<file path="src/rtl/hall_filter_decode_module.sv">
// Hall sensor front end: per-channel synchroniser and glitch filter, sector
// decode with legality check, step direction and edge-to-edge period measure.
module hall_filter_decode_module #(
    parameter int unsigned SYNC_STAGES = 3,
    parameter int unsigned FILT_LEN    = 16,
    parameter int unsigned FILT_CNT_W  = 8,
    parameter int unsigned PERIOD_W    = 24
) (
    input  logic                sys_clk,
    input  logic                reset,
    input  logic                hall_u_in,
    input  logic                hall_v_in,
    input  logic                hall_w_in,
    output logic                hall_u_out,
    output logic                hall_v_out,
    output logic                hall_w_out,
    output logic [2:0]          sector,
    output logic                hall_valid,
    output logic                edge_pulse,
    output logic                dir,
    output logic [PERIOD_W-1:0] period,
    output logic                period_valid,
    output logic                hall_err,
    output logic                stall
);

    localparam logic [FILT_CNT_W-1:0] FiltLast = FILT_CNT_W'(FILT_LEN - 1);
    localparam logic [PERIOD_W-1:0]   PcntMax  = '1;

    typedef enum logic [1:0] {StInit, StArmed, StRun} state_e;

    // Channel index 2 = U, 1 = V, 0 = W so the vector reads as {u,v,w}.
    logic [2:0]                         pins;
    logic [2:0][SYNC_STAGES-1:0]        sync_q;
    logic [2:0]                         synced;
    logic [2:0]                         filt_q, filt_d;
    logic [2:0][FILT_CNT_W-1:0]         fcnt_q, fcnt_d;

    state_e                             state_q;
    logic [2:0]                         sector_q, sector_d;
    logic                               hall_valid_q;
    logic                               edge_q, pv_q, err_q, dir_q, stall_q;
    logic [PERIOD_W-1:0]                period_q, pcnt_q;
    logic [2:0]                         fwd_sector, rev_sector;
    logic                               is_fwd, is_rev;

    assign pins = {hall_u_in, hall_v_in, hall_w_in};

    function automatic logic [2:0] decode(input logic [2:0] code);
        logic [2:0] s;
        case (code)
            3'b100:  s = 3'd1;
            3'b110:  s = 3'd2;
            3'b010:  s = 3'd3;
            3'b011:  s = 3'd4;
            3'b001:  s = 3'd5;
            3'b101:  s = 3'd6;
            default: s = 3'd0;
        endcase
        return s;
    endfunction

    // Metastability chains, one per channel.
    always_ff @(posedge sys_clk) begin
        if (reset) begin
            sync_q <= '0;
        end else begin
            for (int ch = 0; ch < 3; ch++) begin
                sync_q[ch] <= {sync_q[ch][SYNC_STAGES-2:0], pins[ch]};
            end
        end
    end

    // A synced level must disagree with the filtered level for FILT_LEN cycles in a row.
    always_comb begin
        for (int ch = 0; ch < 3; ch++) begin
            synced[ch] = sync_q[ch][SYNC_STAGES-1];
            filt_d[ch] = filt_q[ch];
            fcnt_d[ch] = '0;
            if (synced[ch] != filt_q[ch]) begin
                if (fcnt_q[ch] == FiltLast) begin
                    filt_d[ch] = synced[ch];
                end else begin
                    fcnt_d[ch] = fcnt_q[ch] + 1'b1;
                end
            end
        end
    end

    // Filter state registers.
    always_ff @(posedge sys_clk) begin
        if (reset) begin
            filt_q <= '0;
            fcnt_q <= '0;
        end else begin
            filt_q <= filt_d;
            fcnt_q <= fcnt_d;
        end
    end

    // Decode filtered code and classify it against the registered sector.
    always_comb begin
        sector_d   = decode(filt_q);
        fwd_sector = (sector_q == 3'd6) ? 3'd1 : sector_q + 3'd1;
        rev_sector = (sector_q == 3'd1) ? 3'd6 : sector_q - 3'd1;
        is_fwd     = (sector_d == fwd_sector);
        is_rev     = (sector_d == rev_sector);
    end

    // Tracking FSM with registered sector, pulses, direction, period and stall.
    always_ff @(posedge sys_clk) begin
        if (reset) begin
            state_q      <= StInit;
            sector_q     <= 3'd0;
            hall_valid_q <= 1'b0;
            edge_q       <= 1'b0;
            pv_q         <= 1'b0;
            err_q        <= 1'b0;
            dir_q        <= 1'b1;
            period_q     <= '0;
            stall_q      <= 1'b0;
            pcnt_q       <= '0;
        end else begin
            edge_q       <= 1'b0;
            pv_q         <= 1'b0;
            err_q        <= 1'b0;
            sector_q     <= sector_d;
            hall_valid_q <= (sector_d != 3'd0);
            pcnt_q       <= (pcnt_q == PcntMax) ? pcnt_q : pcnt_q + PERIOD_W'(1);
            if (sector_d != sector_q) begin
                if (sector_d == 3'd0) begin
                    // Entering an illegal code drops the reference entirely.
                    err_q   <= 1'b1;
                    state_q <= StInit;
                end else if (sector_q == 3'd0 || state_q == StInit) begin
                    state_q <= StArmed;
                    pcnt_q  <= '0;
                end else if (is_fwd || is_rev) begin
                    edge_q  <= 1'b1;
                    dir_q   <= is_fwd;
                    pcnt_q  <= '0;
                    stall_q <= 1'b0;
                    state_q <= StRun;
                    // Only a full interval between two edges is reported.
                    if (state_q == StRun && pcnt_q != PcntMax) begin
                        period_q <= pcnt_q + PERIOD_W'(1);
                        pv_q     <= 1'b1;
                    end
                end else begin
                    // Skipped sector: restart measurement from the new sector.
                    err_q   <= 1'b1;
                    state_q <= StArmed;
                    pcnt_q  <= '0;
                end
            end else if (pcnt_q == PcntMax && state_q != StInit) begin
                stall_q <= 1'b1;
                if (state_q == StRun) begin
                    state_q <= StArmed;
                end
            end
        end
    end

    assign hall_u_out   = filt_q[2];
    assign hall_v_out   = filt_q[1];
    assign hall_w_out   = filt_q[0];
    assign sector       = sector_q;
    assign hall_valid   = hall_valid_q;
    assign edge_pulse   = edge_q;
    assign dir          = dir_q;
    assign period       = period_q;
    assign period_valid = pv_q;
    assign hall_err     = err_q;
    assign stall        = stall_q;

endmodule

</file>
<file path="config.mk">
export PLATFORM = ihp-sg13g2
export DESIGN_NAME = hall_filter_decode_module
export DESIGN_NICKNAME = d
export VERILOG_FILES = /design/src/rtl/hall_filter_decode_module.sv
export SDC_FILE = /design/constraint.sdc
export NUM_CORES = 1
export LEC_CHECK = 0
export BUFFER_PORTS_ARGS = -buffer_cell sg13g2_buf_2
export CAP_MARGIN = 10
export CORE_MARGIN = 30
export CORE_UTILIZATION = 25
export CTS_BUF_LIST = sg13g2_buf_16
export DETAILED_ROUTE_END_ITERATION = 8
export GPL_ROUTABILITY_DRIVEN = 0
export PLACE_DENSITY = 0.45
export SYNTH_ARGS = -nofsm -noshare
export SYNTH_HDL_FRONTEND = slang
export SYNTH_SLANG_ARGS = --single-unit
export TNS_END_PERCENT = 5
</file>
<file path="constraint.sdc">
create_clock -name sys_clk -period 1.4 [get_ports sys_clk]
set_input_delay 0.21 -clock sys_clk [delete_from_list [all_inputs] [get_ports sys_clk]]
set_output_delay 0.21 -clock sys_clk [all_outputs]
set_load 0.02 [all_outputs]
</file>
==> results.md, run 1 <==
* Status: finished, violations left
* Failing checks: max-fanout violations
* Utilization after layout at 32.5%
* Routed length on Metal3 at 6790 um
* Design Area, Final at 10800 sq um
* Tapcell count at 0
* Worst Max-Slew Pin Slew at ~290 ps
* Starting density of the core at roughly a quarter
* Final Skew at between 4 and 5 ps
* Combinational family with the most area after synthesis: simple AND/OR/NAND/NOR gates
* Area grow syn2layout at 27.5%
* Hold/Removal Path Class: input pin to flop
* Worst-path clk slew at about 20 ps
* DR WL/cell at 21.3 um
* Max Clk Rate at 736 MHz
* Metal2 Wirelength at 7840 um
* Total Routing Usage GR at 3.51%
* WS Path Type: flop to flop
* Total power at between 6 and 7 mW
* Detail Placement HPWL at 11500 um
* Non-filler instance count after layout at slightly below 700
* Vias at about 3500
* Initial antenna violation count at 0
* DIE HEIGHT at roughly 240 um
* Port Buf Inserts at 40
* Crit-path max FO at 8
* Die Area at around 60000 sq um
* Relative slew slack at 88.6%
* Clock sinks at between 90 and 100
* Area after DPL at ~9800 sq um
* Synth Register Bits at 95
* Remaining antenna violation count after routing at 0
* Max-fanout violation count at 1
* CP endpoint kind: flop
* Post-synthesis xor/xnor area fraction at 7.69%
* Startpoint types: flop
* RSZ-0062 raised after global routing: yes
* Worst EP arrival at about 1500 ps
* Worst Setup Slack, final at 40.9 ps
* Gr ovfl total at 0
* Residual DRC at 0
* Worst-Skew Late Latency at ~220 ps
* Syn_area_per_cell at about 17 sq um
* CTS buffer count at 17
* Final period util at slightly below 100%
* Vias in the first global route at 3834
* CTS tree: built
* Share of layout cells above drive strength 1 at approximately 15%
* Synthesized area at about 8500 sq um
* Largest net degree at the start of global routing at 17
* Hold_buf cts at 0
* First DRT Iteration DRCs at between 150 and 200
* Final Hold Fails at 0
* Leak at 1460 nW
* H-tree levels at 4
* CP most frequent cell: nand4_1
* First-pass GRT wire length at between 20000 and 25000 um
* Fin crit period at between 1000 and 1500 ps
* Critical-path top delay cell: dfrbpq_1
* Post-Place Cells at around 670
* Power Dens Cells at ~600 nW/um^2
* WP data required at ~1500 ps
* Largest stage delay on the critical path at roughly 180 ps
* Row count at 48
* Sequential element share of the synthesized area at 54.8%
* DR top layer: Metal4
* Antenna diodes at 0
* # setup viols final at 0
* Compound-Gate Fraction of Synth Area at under 10%
* Drt total wl at roughly 15000 um
* Peak supply drop at slightly below 5 mV
* DR WL Metal4 at between 60 and 70 um
* I/O pins at 41
* MaxCap Viol Count at 0
* Pre-Repair DR Iteration Count at 4
* Root cell of the clock tree: buf_16
* Worst-path cell chain: and4_1 -> and3_1 -> nand4_1 -> nand4_1 -> buf_4 -> buf_16 -> mux2_1 -> nor2_1
* Slew Limit Fails at 0
* Routed vias/inst at between 5 and 6
* Cells after synthesis at 486
* Final net count at approximately 700
* Die X at around 240 um
* Synth warnings at 1
* Max Root-Sink Buffers at 2
* Simple-Gate Fraction of Synth Area at between 20 and 25%
* Worst setup slack after placement at -20.7 ps
* Synth unique cells at 32
* Mux share of post-synthesis cell area at under 10%
* Area of the core at ~33000 sq um
==> metal layers <==
layer	vias up	global-route usage, %
Metal1	1993	-
Metal2	1527	8.39
Metal3	13	5.90
Metal4	0	0
Metal5	-	0
==> critical path, delay by kind of cell (launching register included) <==
family	cells	cell delay (ps)
and+or+nand+nor	5	660
buffers and inverters	2	230
DFF	1	180
muxes	1	150
==> through the flow <==
| stage | setup TNS (ps) | hold WS, ps |
|---|---|---|
| after floorplan | 0 | 246 |
| after global placement | -44.9 | 251 |
| after detailed placement | -88.0 | 250 |
| after CTS | 0 | 123 |
| after global routing | -1670 | 117 |
| final | 0 | 145 |
==> power breakdown <==
part           internal (mW)  switching (mW)  total (mW)
clock network           1.75           0.814        2.57
registers               3.70         0.00472        3.70
logic                 0.0238          0.0638      0.0877
==> synth_stat cells, drive strengths merged <==
master,count,area [sq um]
a21o,2,25.4
a21oi,36,327
a221oi,2,29.0
a22oi,3,32.5
and2,4,36.3
and3,2,25.4
and4,2,29.0
buf,32,337
dfrbpq,95,4650
inv,25,136
mux2,15,272
nand2,22,160
nand2b,4,36.3
nand3,27,245
nand3b,1,12.7
nand4,17,185
nor2,68,497
nor2b,36,330
nor3,22,207
nor4,4,54.4
o21ai,13,118
or2,6,54.4
or3,2,25.4
tiehi,1,7.26
xnor2,18,261
xor2,27,392
==> cell families after synthesis <==
group | Yosys count
buf+inv | 57
simple gates | 217
compound gates | 56
other cells | 1
mux | 15
xor+xnor | 45
flops | 95
==> layout make-up <==
cell class	count	area [sq um]
fill	2210	22500
sequential	95	4660
multi-input combinational	333	3410
timing repair buffer	123	1150
clock buffer	17	771
tie	95	689
inverter	25	136
clock inverter	1	5.44
==> sequential cells by signal, indices dropped and copies added (netlist names) <==
signal,flops
pcnt_q,24
period_valid,1
period,24
stall,1
sync_q,9
fcnt_q,24
hall_err,1
sector,3
filt_q,3
dir,1
edge_pulse,1
state_q,2
hall_valid,1
==> final timing paths <==
check,from,to,slack [ps],depth (start not counted)
hold / removal,hall_v_in,sync_q[3]$_SDFF_PP0_,140,2
hold reg to reg,sync_q[7]$_SDFF_PP0_,sync_q[8]$_SDFF_PP0_,250,1
setup / recovery,pcnt_q[20]$_SDFF_PP0_,period[17]$_SDFFE_PP0P_,40,8
setup reg to reg,pcnt_q[20]$_SDFF_PP0_,period[17]$_SDFFE_PP0P_,40,8
==> cells in the final DEF, fill, tap and decap left out, types with 10 or more instances in the layout <==
| cell type | count |
|---|---|
| tiehi | 95 |
| dfrbpq_1 | 90 |
| buf_1 | 62 |
| nor2_1 | 58 |
| buf_2 | 50 |
| a21oi_1 | 36 |
| nor2b_1 | 32 |
| nand3_1 | 27 |
| xor2_1 | 27 |
| inv_1 | 26 |
| nand2_1 | 22 |
| nor3_1 | 19 |
| xnor2_1 | 18 |
| buf_16 | 18 |
| nand4_1 | 17 |
| mux2_1 | 15 |
| o21ai_1 | 13 |
| nor2_2 | 10 |
==> timing repair <==
action,in CTS,in global routing
hold endpoints to repair,0,0
cloned,0,0
setup buffers,1,3
pin swaps,3,11
setup endpoints to repair,22,52
gates resized for setup,0,36
No activity file was read; power rests on OpenSTA's default activity.
==> run 2, diff against run 1 <==
- CELL_PAD_IN_SITES_DETAIL_PLACEMENT: not set -> 0
- CELL_PAD_IN_SITES_GLOBAL_PLACEMENT: not set -> 2
- PLACE_DENSITY: 0.45 -> 0.59
==> run 2 against run 1 <==
Compared with the run above: the run still ends with max-fanout violations unresolved; non-clock buffer count up 10; clock skew up 7.0 ps; combinational power up 13%; core utilization up 0.54 points; cell count up 1.5%; power up 0.26%; routed wire length up 2.7%; cell area up 1.7%; worst setup slack worse by 15 ps; critical endpoint is now period[1]$_SDFFE_PP0P_.
==> results.md, run 2 (synthesized netlist as in run 1, its figures left out) <==
* Status: finished, violations left
* Failing checks: max-fanout violations
* Hold path depth at 2
* Hold/Removal Path Class: input pin to flop
* Starting density of the core at ~25%
* Root cell of the clock tree: buf_16
* Worst Max-Slew Pin Slew at 270 ps
* Vias in the first global route at just under 4000
* Power Dens Cells at approximately 580 nW/um^2
* Register area at 4660 sq um
* Pre-Repair DR Iteration Count at 4
* Gr ovfl total at 0
* Vias at around 3500
* Worst hold slack at approximately 140 ps
* Reg-to-reg endpoint: period[1]$_SDFFE_PP0P_
* Residual DRC at 0
* Final Hold Fails at 0
* Tapcell count at 0
* Largest net degree at the start of global routing at 17
* First DRT Iteration DRCs at 95
* Worst-Skew Late Latency at roughly 220 ps
* DR WL/cell at approximately 22 um
* # setup viols final at 0
* Row count at between 40 and 50
* Max Root-Sink Buffers at 2
* WP data required at 1490 ps
* Worst setup path end: period[1]$_SDFFE_PP0P_
* Final net count at 705
* Design Area, Final at 11000 sq um
* Fin crit period at roughly 1400 ps
* RSZ-0062 raised after global routing: yes
* Worst-path clk slew at ~30 ps
* Startpoint types: flop
* Final period util at between 90% and 100%
* Peak supply drop at between 6 and 7 mV
* Area of the multi-input gates at ~3400 sq um
* Drt total wl at between 15000 and 20000 um
* Area grow syn2layout at 29.7%
* Setup TNS Final at 0 ps
* Routed vias/inst at 5.03
* Worst EP arrival at around 1500 ps
* Most frequent cells in the layout: tiehi (95), dfrbpq_1 (90), nor2_1 (63), buf_1 (63), buf_2 (53)
* Antenna diodes at 0
* Non-filler instance count after layout at about 700
* Area after DPL at ~9900 sq um
* Post-Place Cells at a little under 700
* I/O pins at a little over 40
* Area of the core at around 33000 sq um
* Final Skew at around 12 ps
* Most common cell after layout, fill and taps aside: tiehi
* Slew Limit Fails at 0
* WS Path Type: flop to flop
* Max-fanout violation count at 1
* Die Area at 59700 sq um
* MaxCap Viol Count at 0
* Total Routing Usage GR at 3.55%
* Initial antenna violation count at 0
* Max Clk Rate at approximately 730 MHz
* R2r worst-path depth at 10
* DIE HEIGHT at about 240 um
* CTS tree: built
* Reg2reg start: filt_q[0]$_SDFFE_PP0P_
* Detail Placement HPWL at between 10000 and 15000 um
* Port Buf Inserts at 40
* Hold_buf cts at 0
* Reg2reg setup slack at between 20 and 30 ps
* CTS buffer count at 17
* Relative slew slack at 89.2%
* Clock sinks at 95
* Share of layout cells above drive strength 1 at approximately 16%
* Die X at around 240 um
* Leak at 1450 nW
* Fill cells at around 2200
* First-pass GRT wire length at 23900 um
* CP endpoint kind: flop
* Remaining antenna violation count after routing at 0
* H-tree levels at 4
* Critical path origin: filt_q[0]$_SDFFE_PP0P_
* Crit-path max FO at 8
[run 2: cell count changes in the layout (fill, tap and decap cells not counted), sizes merged]
cell  change
buf      +10
[run 2: layout make-up]
cell class | count | area share, %
Sequential cell | 95 | 42.4
Clock buffer | 17 | 7.01
Timing Repair Buffer | 133 | 11.9
Tie cell | 95 | 6.26
Clock inverter | 1 | 0.0494
Inverter | 25 | 1.24
Multi-Input combinational cell | 333 | 31.1
[run 2: critical path, cell delays in order, from the launching register on]
cell	delay, ps
dfrbpq_2	210
buf_2	90
nand2b_1	70
nand4_1	130
nand4_1	80
buf_4	100
nand4_1	140
buf_2	140
buf_8	100
mux2_1	130
nor2_1	50
[run 2: power breakdown]
group	switching (mW)	total [mW]	internal, mW
Clock	0.821	2.57	1.75
Sequential	0.00464	3.70	3.69
Combinational	0.0662	0.0989	0.0326
Total	0.891	6.37	5.48
[run 2: how the worst min path moves through the flow]
stage | from | to | slack, ps
floorplan | sync_q[0]$_SDFF_PP0_ | sync_q[1]$_SDFF_PP0_ | 250
global placement | sync_q[6]$_SDFF_PP0_ | sync_q[7]$_SDFF_PP0_ | 250
detailed placement | sync_q[6]$_SDFF_PP0_ | sync_q[7]$_SDFF_PP0_ | 250
CTS | hall_v_in | sync_q[3]$_SDFF_PP0_ | 110
global route | hall_w_in | sync_q[0]$_SDFF_PP0_ | 100
finish | hall_v_in | sync_q[3]$_SDFF_PP0_ | 140
[run 2: stage by stage]
stage	utilization, %	total power [mW]	worst slack [ps]
after floorplan	-	3.79	3.75
after global placement	29.8	3.81	-123
after detailed placement	29.8	3.81	-132
after CTS	32.4	6.44	-34.3
after global routing	33.0	6.55	-151
final	33.0	6.37	26.1
[run 2: timing repair]
item	CTS	global route
endpoints found under the setup margin	48	49
setup buffers	4	3
gates resized for setup	23	26
pin swaps	10	9
[run 2: per-layer routing]
metal | track usage [%] | vias up | routed length, um
Metal2 | 8.05 | 1496 | 7970
Metal5 | 0 | - | 0
Metal4 | 0 | 0 | 0
Metal1 | - | 2020 | -
Metal3 | 6.30 | 0 | 7110
